[src/rtl/clk_en_gen_pkg.sv]
// Types shared by the clock-enable generator and its lanes.
// Also holds the config-write legality check.
package clk_en_gen_pkg;

  localparam int CFG_CH_W  = 8;
  localparam int CFG_DIV_W = 8;

  typedef enum logic {
    IDLE   = 1'b0,
    ACTIVE = 1'b1
  } ch_state_e;

  typedef struct packed {
    logic [CFG_CH_W-1:0]  ch;
    logic [CFG_DIV_W-1:0] div;
    logic [CFG_DIV_W-1:0] phase;
  } clk_en_cfg_t;

  function automatic logic cfg_bad(
    input int unsigned ch,
    input int unsigned div,
    input int unsigned phase,
    input int unsigned num
  );
    return (ch >= num) || ((div != 0) && (phase >= div));
  endfunction

endpackage

[src/rtl/tb_param.sv]
// Shared elaboration constants for the clock-enable fabric.
package tb_param;
  localparam int NUM_CLK_EN = 4;
endpackage

[src/rtl/clk_en_ch.sv]
// One enable lane: IDLE/ACTIVE FSM with a reloading down-counter.
// Pending config is taken while idle or at the lane's wrap.
module clk_en_ch
  import clk_en_gen_pkg::*;
#(
  parameter int DIV_W = 8
) (
  input  logic             clk,
  input  logic             rst_n,
  input  logic             i_run,
  input  logic             i_apply,
  input  logic [DIV_W-1:0] i_div,
  input  logic [DIV_W-1:0] i_phase,
  output logic             o_ack,
  output logic             o_clk_en,
  output logic             o_active
);

  ch_state_e        r_state;
  logic [DIV_W-1:0] r_div;
  logic [DIV_W-1:0] r_phase;
  logic [DIV_W-1:0] r_cnt;
  logic             r_en;

  logic             w_wrap;
  logic [DIV_W-1:0] w_div;
  logic [DIV_W-1:0] w_phase;

  assign w_wrap  = (r_state == ACTIVE) && (r_cnt == '0);
  assign o_ack   = i_apply && ((r_state == IDLE) || w_wrap);
  assign w_div   = o_ack ? i_div   : r_div;
  assign w_phase = o_ack ? i_phase : r_phase;

  assign o_clk_en = r_en;
  assign o_active = (r_state == ACTIVE);

  always_ff @(posedge clk or negedge rst_n) begin
    if (!rst_n) begin
      r_state <= IDLE;
      r_div   <= '0;
      r_phase <= '0;
      r_cnt   <= '0;
      r_en    <= 1'b0;
    end else begin
      r_div   <= w_div;
      r_phase <= w_phase;
      unique case (r_state)
        IDLE: begin
          r_en <= 1'b0;
          if (i_run && (w_div != '0)) begin
            r_state <= ACTIVE;
            r_cnt   <= w_phase;
          end
        end
        ACTIVE: begin
          if (!i_run) begin
            r_state <= IDLE;
            r_en    <= 1'b0;
            r_cnt   <= '0;
          end else if (w_wrap) begin
            r_en <= 1'b1;
            // div=0 at the wrap: emit this pulse, then park
            if (w_div == '0) begin
              r_state <= IDLE;
              r_cnt   <= '0;
            end else begin
              r_cnt <= w_div - DIV_W'(1);
            end
          end else begin
            r_en  <= 1'b0;
            r_cnt <= r_cnt - DIV_W'(1);
          end
        end
        default: begin
          r_state <= IDLE;
          r_en    <= 1'b0;
        end
      endcase
    end
  end

endmodule

[src/rtl/clk_en_gen.sv]
// Programmable per-lane clock-enable generator with a single
// validated config slot shared by all lanes.
module clk_en_gen
  import clk_en_gen_pkg::*;
#(
  parameter int NUM_CLK_EN = tb_param::NUM_CLK_EN,
  parameter int DIV_W      = CFG_DIV_W,
  parameter int CH_W       = (NUM_CLK_EN > 1) ? $clog2(NUM_CLK_EN) : 1
) (
  input  logic                  clk,
  input  logic                  rst_n,
  input  logic                  run,
  input  logic                  cfg_valid,
  output logic                  cfg_ready,
  input  logic [CH_W-1:0]       cfg_ch,
  input  logic [DIV_W-1:0]      cfg_div,
  input  logic [DIV_W-1:0]      cfg_phase,
  output logic [NUM_CLK_EN-1:0] clk_en,
  output logic [NUM_CLK_EN-1:0] ch_active,
  output logic                  cfg_err
);

  clk_en_cfg_t           r_slot;
  logic                  r_slot_vld;
  logic                  r_err;

  logic                  w_fire;
  logic                  w_bad;
  logic [NUM_CLK_EN-1:0] w_ack;

  assign cfg_ready = !r_slot_vld;
  assign cfg_err   = r_err;
  assign w_fire    = cfg_valid && cfg_ready;
  assign w_bad     = cfg_bad(32'(cfg_ch), 32'(cfg_div),
                             32'(cfg_phase), NUM_CLK_EN);

  always_ff @(posedge clk or negedge rst_n) begin
    if (!rst_n) begin
      r_slot_vld <= 1'b0;
      r_slot     <= '0;
      r_err      <= 1'b0;
    end else begin
      r_err <= w_fire && w_bad;
      if (w_fire && !w_bad) begin
        r_slot_vld <= 1'b1;
        r_slot     <= '{ch:    CFG_CH_W'(cfg_ch),
                        div:   CFG_DIV_W'(cfg_div),
                        phase: CFG_DIV_W'(cfg_phase)};
      end else if (|w_ack) begin
        r_slot_vld <= 1'b0;
      end
    end
  end

  for (genvar g = 0; g < NUM_CLK_EN; g++) begin : g_lane
    clk_en_ch #(
      .DIV_W (DIV_W)
    ) u_ch (
      .clk      (clk),
      .rst_n    (rst_n),
      .i_run    (run),
      .i_apply  (r_slot_vld && (r_slot.ch == CFG_CH_W'(g))),
      .i_div    (DIV_W'(r_slot.div)),
      .i_phase  (DIV_W'(r_slot.phase)),
      .o_ack    (w_ack[g]),
      .o_clk_en (clk_en[g]),
      .o_active (ch_active[g])
    );
  end

endmodule

[config.mk]
export PLATFORM = asap7
export DESIGN_NAME = clk_en_gen
export DESIGN_NICKNAME = d
export VERILOG_FILES = /design/src/rtl/clk_en_gen_pkg.sv /design/src/rtl/tb_param.sv /design/src/rtl/clk_en_ch.sv /design/src/rtl/clk_en_gen.sv
export SDC_FILE = /design/constraint.sdc
export NUM_CORES = 1
export LEC_CHECK = 0
export ABC_AREA = 1
export CAP_MARGIN = 20
export CORE_AREA = 1 1 17.1 15.7
export CORNER = TC
export CTS_CLUSTER_SIZE = 10
export DETAILED_ROUTE_END_ITERATION = 8
export DIE_AREA = 0 0 18.1 16.7
export DONT_BUFFER_PORTS = 1
export PLACE_DENSITY = 0.67
export SYNTH_ARGS = -nofsm -noshare
export SYNTH_HDL_FRONTEND = slang
export SYNTH_SLANG_ARGS = --single-unit
[constraint.sdc]
# times in ps, capacitances in fF
create_clock -name clk -period 1045 [get_ports clk]
set_clock_uncertainty 15 [all_clocks]
set_input_delay 0 -clock clk [delete_from_list [all_inputs] [get_ports clk]]
set_output_delay 0 -clock clk [all_outputs]
set_load 0.5 [all_outputs]
==> Word-level counts from Yosys, hierarchy flattened <==
Index checks and enable logic that the tools add are counted.
{ "classes": {"addsub": 8, "n_lt_le_gt_ge": 1, "eq_ne": 7, "n_mux": 62, "bitwise": 4, "reduce_logical": 42} }
{ "ops": {"columns": ["cell", "count"], "rows": [
  ["8-bit two-way mux", 24],
  ["8-bit logical NOT", 9],
  ["8-bit one-hot mux with 2 select lines", 4],
  ["8-bit by 1-bit subtractor with 8-bit output (second input constant)", 8],
  ["8-bit nonzero test", 5],
  ["1-bit two-way mux", 26],
  ["1-bit logical AND", 20],
  ["1-bit one-hot mux with 2 select lines", 8],
  ["8-bit greater-or-equal comparator", 1],
  ["2-bit != test (second input constant)", 4],
  ["2-bit equality test (second input constant)", 2],
  ["1-bit logical OR", 4],
  ["1-bit NOT", 4],
  ["4-bit OR reduction", 1],
  ["2-bit by 1-bit equality test with 1-bit output (second input constant)", 1],
  ["1-bit logical NOT", 2],
  ["2-bit nonzero test", 1]
]} }
{ "word_totals": {"register_bits": 124, "in_bits": 22, "out_inout_bits": 10, "word_cells": 149} }

==> Longest topological paths before layout <==
Gate-level depths: netlist of the first run.
{ "logic_depth": {"word_depth": 10, "mapped_depth": 14, "depth_no_buf": 13} }

==> By module <==
Synthesis of the first run repeated with hierarchy kept, for this count alone.
{ "unflattened": {"hier_cells": 915, "area_unflattened_um2": 124.659} }
{ "modules_own_cells": {"columns": ["mod", "instances", "cells_each", "area_each_um2", "seq_area_each_um2"], "rows": [
  ["clk_en_ch (g_lane[1].u_ch ...)", 3, 187, 25.457, 9.856],
  ["clk_en_ch (g_lane[0].u_ch)", 1, 185, 25.180, 9.856],
  ["clk_en_gen", 1, 169, 23.109, 7.582]
]} }

==> Least setup slack after synthesis of the first run <==
Ideal clock, no wire load.
{ "synth_timing": {"path_kind": "register to register", "start": "register g_lane[0].u_ch.r_cnt[0]", "end": "register g_lane[0].u_ch.r_cnt[2]", "setup_time_ps": 24.1, "t_arrival_ps": 406.6, "t_required_ps": 1005.9, "path_slack_ps": 599.3, "stages_incl_launch_ff": 15, "path_buffers": 2, "synth_period_minus_slack_ps": 445.7, "path_cell_list": "DFFASRHQNx1 > NAND2x2 > NOR2x2 > AOI21x1 > NOR2x1 > BUFx3 > NAND2x1 > OAI21x1 > NAND2x1 > NOR2x1 > NAND2x2 > AO21x1 > BUFx3 > NOR2x1 > AOI21x1"} }
{ "synth_via": {"elab_chain_cells": 10, "elab_cells_between_ends": 17, "cone_classes": "add/sub (2); eq/ne (1); mux (7); reduce/logical (7)"} }
{ "synth_lines": {"columns": ["element", "line_no", "source"], "rows": [
  ["start, declared", "clk_en_ch.sv:22", "logic [DIV_W-1:0] r_cnt;"],
  ["start signal, assigned", "clk_en_ch.sv:52", "r_cnt <= w_phase;"],
  ["start signal, assigned", "clk_en_ch.sv:67", "r_cnt <= w_div - DIV_W'(1);"],
  ["start signal, assigned", "clk_en_ch.sv:71", "r_cnt <= r_cnt - DIV_W'(1);"],
  ["8-bit logical NOT", "clk_en_ch.sv:29", "assign w_wrap = (r_state == ACTIVE) && (r_cnt == '0);"],
  ["1-bit logical AND", "clk_en_ch.sv:29", null],
  ["1-bit logical OR", "clk_en_ch.sv:30", "assign o_ack = i_apply && ((r_state == IDLE) || w_wrap);"],
  ["1-bit logical AND", "clk_en_ch.sv:30", null],
  ["8-bit two-way mux", "clk_en_ch.sv:31", "assign w_div = o_ack ? i_div : r_div;"],
  ["8-bit by 1-bit subtractor with 8-bit output or 8-bit logical NOT (tied branches)", "clk_en_ch.sv:67, clk_en_ch.sv:63", null],
  ["8-bit two-way mux", "clk_en_ch.sv:63", "if (w_div == '0) begin"],
  ["8-bit two-way mux", "clk_en_ch.sv:60", "end else if (w_wrap) begin"],
  ["8-bit two-way mux", "clk_en_ch.sv:56", "if (!i_run) begin"],
  ["8-bit one-hot mux with 2 select lines", "clk_en_ch.sv:47", "unique case (r_state)"]
]} }
Parallel ways exist; a longest one is shown, timed or not. The select of a mux whose other input is x is not followed.
A chain may end at the register's enable or synchronous reset.

==> Final worst setup path of the first run <==
{ "layout_timing": {"start": "register g_lane[0].u_ch.r_cnt[0]", "end": "register g_lane[0].u_ch.r_cnt[6]"} }
The elaborated chain is that of the path after synthesis.

==> results of run 1 <==
==> cell type report <==
type	instances	area, µm²	area share [%]
clock buffer	25	4.71	3.49
clock inverter	7	0.583	0.432
inverter	129	5.82	4.31
multi-input combinational	564	59.1	43.8
sequential	124	47.0	34.8
tap	108	3.15	2.33
tie	124	5.42	4.02
timing repair buffer	123	9.17	6.80
==> worst max-delay path: cells and delay by family (launching register included) <==
kind	cells	cell delay (ps)
AO/OA/AOI/OAI	4	149
AND/OR/NAND/NOR	8	287
buffers and inverters	1	38
flip-flops	1	76
==> cell families after synthesis <==
logic type / Yosys count
AO/OA/AOI/OAI: 263
XOR/XNOR: 18
flip-flops: 124
buffers and inverters: 164
other: 1
AND/OR/NAND/NOR: 283
==> power groups by stage <==
stage	clock, µW	sequential, µW	combinational, µW
after detailed placement	0	270	437
after global routing	161	271	485
after floorplan	0	255	414
after global placement	0	269	436
final	155	267	460
after CTS	156	267	461
==> per-layer routing <==
metal	up-vias	GRT usage, %
M7	-	0
M6	0	0
M5	0	1.79
M4	42	2.29
M3	355	18.6
M2	4545	23.6
M1	3075	-
==> worst paths after layout <==
kind                                           endpoint                    start  cells past startpoint  slack [ps]
worst max-delay path            g_lane[0].u_ch.r_cnt[6]  g_lane[0].u_ch.r_cnt[0]                     13         451
worst min-delay path                         r_slot[16]                cfg_ch[0]                      8           3
worst max register to register  g_lane[0].u_ch.r_cnt[6]  g_lane[0].u_ch.r_cnt[0]                     13         451
worst min register to register  g_lane[3].u_ch.r_div[5]  g_lane[3].u_ch.r_div[5]                      1          48
max in group asynchronous       g_lane[0].u_ch.r_cnt[6]                    rst_n                      7         919
min in group asynchronous       g_lane[1].u_ch.r_cnt[3]                    rst_n                      7           9
==> placed cells by master, fill, tap and decap left out, types with 2 or more instances in the layout <==
cell type | synthesis | routed
INVx2 | 2 | 2
NAND2x2 | 5 | 5
AND3x1 | 35 | 35
OAI21x1 | 141 | 141
XOR2x2 | 14 | 14
NAND2x1 | 101 | 101
NOR3x2 | 2 | 2
NOR2x1 | 76 | 76
AO21x2 | 1 | 2
AOI21x1 | 45 | 45
INVx3 | 1 | 4
OR3x1 | 2 | 2
AND2x2 | 32 | 32
BUFx10 | 0 | 21
NOR3x1 | 12 | 12
AO22x1 | 3 | 3
NOR2x2 | 8 | 8
AO21x1 | 54 | 53
AOI22x1 | 5 | 5
XNOR2x2 | 4 | 4
AND4x1 | 3 | 3
DFFASRHQNx1 | 124 | 124
OA21x2 | 13 | 13
INVx4 | 1 | 4
BUFx2 | 28 | 123
OR2x2 | 3 | 3
BUFx8 | 0 | 3
TIEHIx1 | 1 | 124
INVx1 | 124 | 124
==> registers in the layout, summed over array words and instances, names as in the netlist <==
name,flops
g_lane.u_ch.r_div,32
g_lane.u_ch.o_clk_en,4
g_lane.u_ch.r_cnt,32
r_slot_vld,1
r_slot,18
g_lane.u_ch.r_phase,32
cfg_err,1
g_lane.u_ch.o_active,4
==> stage by stage <==
| step | setup slack [ps] | utilization [%] | hold WS [ps] | total power, µW | instances |
|---|---|---|---|---|---|
| after CTS | 453 | 57.7 | 1.35 | 884 | 1203 |
| after floorplan | 599 | - | -36.2 | 669 | 976 |
| after global placement | 461 | 51.5 | -31.4 | 705 | 1049 |
| final | 451 | 57.7 | 2.91 | 883 | 1204 |
| after global routing | 425 | 57.7 | 0.627 | 918 | 1204 |
| after detailed placement | 452 | 51.5 | -31.5 | 707 | 1049 |
==> timing repair <==
| action | 4_1_cts | 5_1_grt |
|---|---|---|
| hold endpoints to repair | 179 | 15 |
| setup endpoints to repair | 0 | 0 |
| hold buffers | 122 | 1 |
==> metrics.txt, run 1 <==
post-synthesis adder-cell area fraction=0%; antenna cells=0; root buffer cell=BUFx4; DR WL M3=1140 µm; synthesized area=115 µm²; final-report setup violation count=0; Final Max Tran Viols=0; Worst setup SP type=flop; status=finished clean; row count=54; share of layout cells above drive strength 1=22.3%; Critical Path Slowest Stage Cell=NOR2x1; Yosys top cell by area=DFFASRHQNx1; H-tree depth reported by CTS=4; clock sinks=124; Sw Pwr=389 µW; fmax=1.68 GHz; core area=234 µm²; DRT iter0 DRCs=128; Synth Instances=853; M4 WL=154 µm; post-synth top area share=40.9%; gp weighted congestion=0.559; Setup crit end kind=flop; Worst path max stage delay=97 ps; Required @ worst endpoint=1092 ps; DR WL/cell=1.89 µm; CP Data Arrival Time=642 ps; critical path cell sequence=NAND2x2 -> NOR2x2 -> AOI21x1 -> NOR2x1 -> NAND2x1 -> OAI21x1 -> NAND2x1 -> NOR2x1 -> NAND2x2 -> AO21x1 -> INVx1 -> AND2x2 -> AOI21x1; CTS buffer count=17; Post-synth top flop=DFFASRHQNx1; xor/xnor share of the synthesized area=2.51%; Yosys reg bits=124; maxcap violations=0; number of global-route vias before repair=7140; Async SR Flop Fraction=100%; Final Hold Fails=0; classification of the worst-slack hold path=primary input to flop; Compound-Gate Fraction of Synth Area=25.4%; largest net degree at the start of global routing=125; synthesis warning total=1; Area after DPL=120 µm²; leading cell type by number of instances after synthesis=OAI21x1; final net count=1105; post-synth cell types=36; Die ar.=302 µm²; Total GRT Usage=9.45%; worst vdd ir=2.71 mV; Die X=18.1 µm; Flop pwr share=30.3%; Vias=8017; kind of critical path=flop to flop; grt total ovfl=0; first-pass GRT wire length=3640 µm; setup TNS=0 ps; Final period util=56.9%; Worst Max-Slew Pin Slew=235 ps; Sw Share=44.0%; port bufs=0; Max FO, Critical Path=20; Post-synth top cells=141 x OAI21x1, 124 x DFFASRHQNx1, 124 x INVx1; RSZ-0062 raised after global routing=false; Leak Pwr=0.0867 µW; Detailed Routing Iterations Pass 1=4; Top-Level Pins=32; syn avg cell area=0.135 µm²; Max clock buf depth=2; number of remaining DRC errors=0; setup bufs post-CTS=0; largest family of logic cells by synthesized area=compound AO/OA/AOI/OAI gates; Logic pwr share=52.2%; CTS clk-pin slew, worst paths=14 ps; DR top layer=M5; CTS tree=built; fin area=135 µm²; pwr dens=6540 mW/mm²; Die Y=16.7 µm; relative slew slack=26.6%; fill count=1269; Detail Route Antenna Nets=0; Synth area leaders=DFFASRHQNx1 41%, OAI21x1 14%, NAND2x1 7.7%; Simple-Gate Fraction of Synth Area=23.5%; Worst-Skew Late Latency=84 ps; Layout area overhead=17.4%; final worst path period need=594 ps; WL final=2280 µm; effective utilization at floorplan=49.2%; Final HPWL DP=1560 µm; M2 wire length=946 µm; Int Power=494 µW; vias per cell=6.66; sequential area share after synthesis=40.9%; clock power share=17.6%
(Power assumes the default switching activity.)
==> run 2: changes to the inputs <==
--- a/config.mk
+++ b/config.mk
@@ -5,13 +5,13 @@
 export SDC_FILE = /design/constraint.sdc
 export NUM_CORES = 1
 export LEC_CHECK = 0
-export ABC_AREA = 1
+export ABC_AREA = 0
 export CAP_MARGIN = 20
-export CORE_AREA = 1 1 17.1 15.7
+export CORE_AREA = 1 1 17 15.6
 export CORNER = TC
 export CTS_CLUSTER_SIZE = 10
 export DETAILED_ROUTE_END_ITERATION = 8
-export DIE_AREA = 0 0 18.1 16.7
+export DIE_AREA = 0 0 18 16.6
 export DONT_BUFFER_PORTS = 1
 export PLACE_DENSITY = 0.67
 export SYNTH_ARGS = -nofsm -noshare
==> constraint.sdc (replaced) <==
# times in ps, capacitances in fF
create_clock -name clk -period 560 [get_ports clk]
set_clock_uncertainty 15 [all_clocks]
set_input_delay 0 -clock clk [delete_from_list [all_inputs] [get_ports clk]]
set_output_delay 0 -clock clk [all_outputs]
set_load 0.5 [all_outputs]
==> run 2 against run 1 <==
  * Hold slack got worse by 0.68 ps
  * Global-route usage is 0.75 points higher
  * Final area shrank 3.3%
  * Worst setup slack lost 400 ps
  * Flip-flop and latch count unchanged
  * Final cell count down 8.1%
  * Critical path depth shrank 4
  * Die area shrank 1.1%
  * Largest power group unchanged
  * Highest routed layer unchanged
==> metrics.txt, run 2 <==
Final period util=90.4%; Final Hold Fails=0; Detailed Routing Iterations Pass 1=4; reg2reg start=r_slot_vld; Area after DPL=118 µm²; final-report setup violation count=0; largest net degree at the start of global routing=125; clock sinks=124; first-pass GRT wire length=3890 µm; core area=228 µm²; pwr dens=12300 mW/mm²; number of global-route vias before repair=7385; worst vdd ir=5.17 mV; commonest non-fill, non-tap cells in the layout=124 x DFFASRHQNx1, 124 x TIEHIx1, 94 x BUFx2; Yosys top cell by area=DFFASRHQNx1; port bufs=0; Max clock buf depth=2; status=finished clean; relative slew slack=44.0%; Placement Setup Slack=60.7 ps; Worst-Skew Late Latency=85 ps; R2R cell count=9; CTS tree=built; Reg2Reg Setup Slack=54 ps; syn avg cell area=0.142 µm²; Worst Setup SP=r_slot_vld; Final HPWL DP=1730 µm; row count=53; DRT iter0 DRCs=252; grt total ovfl=0; Synth Instances=792; Setup crit end kind=flop; Vias=8535; Worst setup SP type=flop; setup TNS=0 ps; antenna cells=0; share of layout cells above drive strength 1=30.1%; kind of critical path=flop to flop; Detail Route Antenna Nets=0; Async SR Flop Fraction=100%; synthesized area=113 µm²; RSZ-0062 raised after global routing=false; effective utilization at floorplan=49.4%; final net count=1010; Top-Level Pins=32; Required @ worst endpoint=609 ps; Total GRT Usage=10.2%; WL final=2520 µm; Final Max Tran Viols=0; CP Data Arrival Time=555 ps; CTS clk-pin slew, worst paths=17 ps; final worst path period need=506 ps; vias per cell=7.71; Setup WS post-layout=54.0 ps; H-tree depth reported by CTS=4; Synth area leaders=DFFASRHQNx1 42%, AND3x1 6.9%, AOI21x1 6.5%; worst r2r dst=g_lane[0].u_ch.r_cnt[0]; Die X=18 µm; Max FO, Critical Path=16; Die Y=16.6 µm; gp weighted congestion=0.556; Post-synth top cells=124 x DFFASRHQNx1, 89 x AND3x1, 67 x INVx1; CTS buffer count=17; biggest regs=g_lane.u_ch.r_cnt x32, g_lane.u_ch.r_div x32, g_lane.u_ch.r_phase x32; leading cell type by number of instances after synthesis=DFFASRHQNx1; Layout area overhead=15.8%; setup bufs post-CTS=0; DR WL/cell=2.28 µm; fin area=130 µm²; Die ar.=299 µm²; Post-synth top flop=DFFASRHQNx1; maxcap violations=0; post-synth cell types=45; number of remaining DRC errors=0; fmax=1.98 GHz; post-synth top area share=41.7%; sequential area share after synthesis=41.7%; Yosys reg bits=124; post-layout util=57.2%; root buffer cell=BUFx4; classification of the worst-slack hold path=primary input to async pin; Setup crit end=g_lane[0].u_ch.r_cnt[0]; Worst Max-Slew Pin Slew=179 ps; synthesis warning total=1; Leak Pwr=0.0895 µW
## run 2: cell types whose count changed after synthesis, moves of 15 or more
cell     change
AND3x1      +54
AND4x1      +22
AOI21x1     +18
INVx1       -57
NAND2x1     -55
NOR2x1      -60
OA211x2     +28
OA21x2      +30
OAI21x1    -127
OR3x1       +15
XNOR2x2     +18
## run 2: logic make-up (layout without fill, tap and decap cells)
kind of cell              count (synthesis)  count (layout)  share of synthesized area (%)
DFF                                     124             124                           41.7
buffers and inverters                   122             208                           6.55
other                                     1             124                         0.0388
xor gates and xnor gates                 28              28                           3.99
AOI/OAI and AO/OA                       257             257                           26.1
and+or+nand+nor                         260             260                           21.6
## run 2: through the flow
stage,power (µW),hold WS [ps],instances
after floorplan,1210,-36.2,915
after global placement,1270,-33.4,978
after detailed placement,1280,-33.3,978
after CTS,1600,0.101,1105
after global routing,1650,0.600,1107
final,1600,2.24,1107
## run 2: how the worst min path moves through the flow
stage	to	from	slack (ps)
detailed placement	g_lane[2].u_ch.r_cnt[4]	rst_n	-33
floorplan	cfg_err	rst_n	-36
global route	r_slot[9]	cfg_div[1]	0.6
CTS	r_slot_vld	cfg_div[7]	0.1
global placement	g_lane[2].u_ch.r_cnt[4]	rst_n	-33
finish	g_lane[2].u_ch.r_cnt[5]	rst_n	2
## run 2: critical path: stages, from the launching register on
cell and delay [ps]:
DFFASRHQNx1 95, INVx1 32, AND3x1 70, AND3x1 36, AO21x1 24, INVx2 13
OR5x1 66, NAND2x1 64, OR2x2 37, AO33x2 28
## run 2: report_power, final
group | internal, µW | switching, µW | total (µW)
Sequential | 430 | 142 | 573
Combinational | 377 | 370 | 747
Clock | 163 | 118 | 281
## run 2: area by class of cell
cell class              count  area [µm²]
clock buffers              21        4.16
clock inverters            11       0.991
fillers                  1217        97.5
inverters                  69        3.05
multi-input cells         545        58.2
flip-flops and latches    124        47.0
well taps                 106        3.09
tie cells                 124        5.42
repair buffers            107        8.51
## run 2: what timing repair did
| item | 4_1_cts | 5_1_grt |
|---|---|---|
| endpoints found under the setup margin | 0 | 0 |
| hold buffers | 95 | 1 |
| endpoints found under the hold margin | 184 | 22 |
## run 2: metal layers
| metal | routed length (µm) | vias to the layer above | track usage [%] |
|---|---|---|---|
| M2 | 977 | 4814 | 25.6 |
| M4 | 233 | 49 | 2.06 |
| M6 | 0 | 0 | 0 |
| M1 | - | 3106 | - |
| M7 | 0 | - | 0 |
| M5 | 50 | 0 | 2.22 |
| M3 | 1260 | 566 | 20.1 |
==> run 3: changes to the inputs <==
--- a/config.mk
+++ b/config.mk
@@ -7,13 +7,13 @@
 export LEC_CHECK = 0
 export ABC_AREA = 0
 export CAP_MARGIN = 20
-export CORE_AREA = 1 1 17 15.6
+export CORE_AREA = 0.5 0.5 15.7 14.4
 export CORNER = TC
 export CTS_CLUSTER_SIZE = 10
 export DETAILED_ROUTE_END_ITERATION = 8
-export DIE_AREA = 0 0 18 16.6
+export DIE_AREA = 0 0 16.2 14.9
 export DONT_BUFFER_PORTS = 1
-export PLACE_DENSITY = 0.67
+export PLACE_DENSITY = 0.72
 export SYNTH_ARGS = -nofsm -noshare
 export SYNTH_HDL_FRONTEND = slang
 export SYNTH_SLANG_ARGS = --single-unit
==> run 3 against run 2 <==
  * Flip-flop and latch count is the same
  * Die area shrank 19%
  * Critical path depth is the same
  * Fmax shrank 0.76%
  * Via count grew 2.4%
  * Combinational power grew 1%
  * Clock-buffer cell count grew 5
  * Sequential power shrank 0.7%
  * Global-route usage grew 2.5 points
  * First-iteration DRC count shrank 2.0%
  * Power grew 0.71%
  * Critical endpoint unchanged
  * Largest cell class unchanged
==> metrics.txt, run 3 (synthesis results as in run 2) <==
status=finished clean; number of global-route vias before repair=7826; R2R cell count=9; commonest non-fill, non-tap cells in the layout=124 x DFFASRHQNx1, 124 x TIEHIx1, 94 x BUFx2; Die Y=14.9 µm; CP Data Arrival Time=558 ps; WL final=2490 µm; setup bufs post-CTS=0; share of layout cells above drive strength 1=29.7%; final net count=1008; hold_sp=cfg_div[4]; Worst setup SP type=flop; CTS clk-pin slew, worst paths=14 ps; Critical Path Slowest Stage Cell=DFFASRHQNx1; grt total ovfl=0; kind of critical path=flop to flop; reg2reg start=r_slot[16]; Final Hold Fails=0; critical path cell sequence=INVx1 -> OR3x1 -> AO21x1 -> AO21x1 -> INVx2 -> OR5x1 -> NAND2x1 -> OR2x2 -> AO33x2; CTS tree=built; Top-Level Pins=32; Worst path top cell family by delay=simple AND/OR/NAND/NOR gates; Required @ worst endpoint=608 ps; port bufs=0; biggest regs=g_lane.u_ch.r_cnt x32, g_lane.u_ch.r_div x32, g_lane.u_ch.r_phase x32; Worst path max stage delay=99 ps; H-tree depth reported by CTS=4; final worst path period need=510 ps; largest net degree at the start of global routing=125; number of remaining DRC errors=0; Worst-Skew Late Latency=85 ps; pwr dens=12400 mW/mm²; relative slew slack=30.7%; fill count=964; effective utilization at floorplan=54.1%; first-pass GRT wire length=3930 µm; Max clock buf depth=2; worst vdd ir=3.78 mV; vias per cell=7.96; Vias=8744; Max FO, Critical Path=11; DRT iter0 DRCs=247; setup TNS=0 ps; Buf+Inv Stages, Crit Path=2; Layout area overhead=15.3%; Post-CTS Hold Buffers=94; Final Instance Count excl. Fillers=1098; Worst path depth=9; classification of the worst-slack hold path=primary input to flop; Detail Route Antenna Nets=0; DR WL/cell=2.27 µm; clock sinks=124; Detailed Routing Iterations Pass 1=4; row count=51; Setup crit end kind=flop; core area=208 µm²; Final Max Tran Viols=0; worst r2r dst=g_lane[0].u_ch.r_cnt[0]; gp weighted congestion=0.627; RSZ-0062 raised after global routing=false; Final HPWL DP=1690 µm; Die X=16.2 µm; fmax=1.96 GHz; antenna cells=0; Die ar.=241 µm²; Worst Max-Slew Pin Slew=222 ps; final-report setup violation count=0; DP Cell Count=974; hold path depth=6; Final period util=91.0%; Reg2Reg Setup Slack=50 ps; Leak Pwr=0.0890 µW; Total GRT Usage=12.7%; maxcap violations=0; Hold Path Sink=r_slot[12]; root buffer cell=BUFx4; Area after DPL=118 µm²; cell mode on critical path=AO21x1; fin area=130 µm²; CTS buffer count=17
[run 3: cell count changes in the layout (fill, tap and decap cells not counted), sizes merged]
cell	delta
INV	-8
BUF	+3
[run 3: worst max-delay path by stage]
stage                             from  slack [ps]                 endpoint
2_1_floorplan  g_lane[3].u_ch.r_cnt[6]         135  g_lane[3].u_ch.r_cnt[1]
3_3_place_gp   g_lane[0].u_ch.r_cnt[0]          71  g_lane[0].u_ch.r_cnt[0]
3_5_place_dp                r_slot[16]          61  g_lane[0].u_ch.r_cnt[0]
4_1_cts                     r_slot[16]          58  g_lane[0].u_ch.r_cnt[0]
5_1_grt                     r_slot[16]          36  g_lane[0].u_ch.r_cnt[0]
6_report                    r_slot[16]          50  g_lane[0].u_ch.r_cnt[0]
[run 3: power breakdown]
part           leakage, µW  switching, µW  internal, µW  total, µW
clock network      0.00763            103           183        286
registers           0.0219            138           431        569
logic               0.0595            381           375        756
total               0.0890            622           989       1610
[run 3: worst min-delay path, cell delays in order]
cell,delay [ps]
BUFx2,13
BUFx2,17
OA211x2,22
BUFx2,17
AO21x1,13
BUFx2,16
[run 3: area by class of cell]
type                       count  area, µm²  share of cell area (%)
tie                          124       5.42                    4.18
inverter                      69       3.05                    2.35
clock buffer                  26       4.99                    3.84
multi-input combinational    545       58.2                    44.8
sequential                   124       47.0                    36.2
clock inverter                 3      0.248                   0.191
timing repair buffer         105       8.00                    6.16
tap                          102       2.97                    2.29
[run 3: layer usage]
metal	vias to the layer above	part of all wire, %	wire length (µm)	global-route usage, %
M3	690	51	1280	25.7
M4	84	11	283	2.99
M7	-	0	0	0
M6	0	0	0	0
M5	0	2.4	60	2.88
M2	4871	35	864	30.4
M1	3099	-	-	-
[run 3: stage by stage]
stage	util [%]	worst slack [ps]	hold WS [ps]	total power (µW)
after floorplan	-	135	-36.2	1210
after global placement	56.4	70.7	-34.3	1270
after detailed placement	56.4	61.0	-34.7	1280
after CTS	62.4	58.2	0.377	1600
after global routing	62.4	36.0	1.69	1660
final	62.4	50.2	2.76	1610
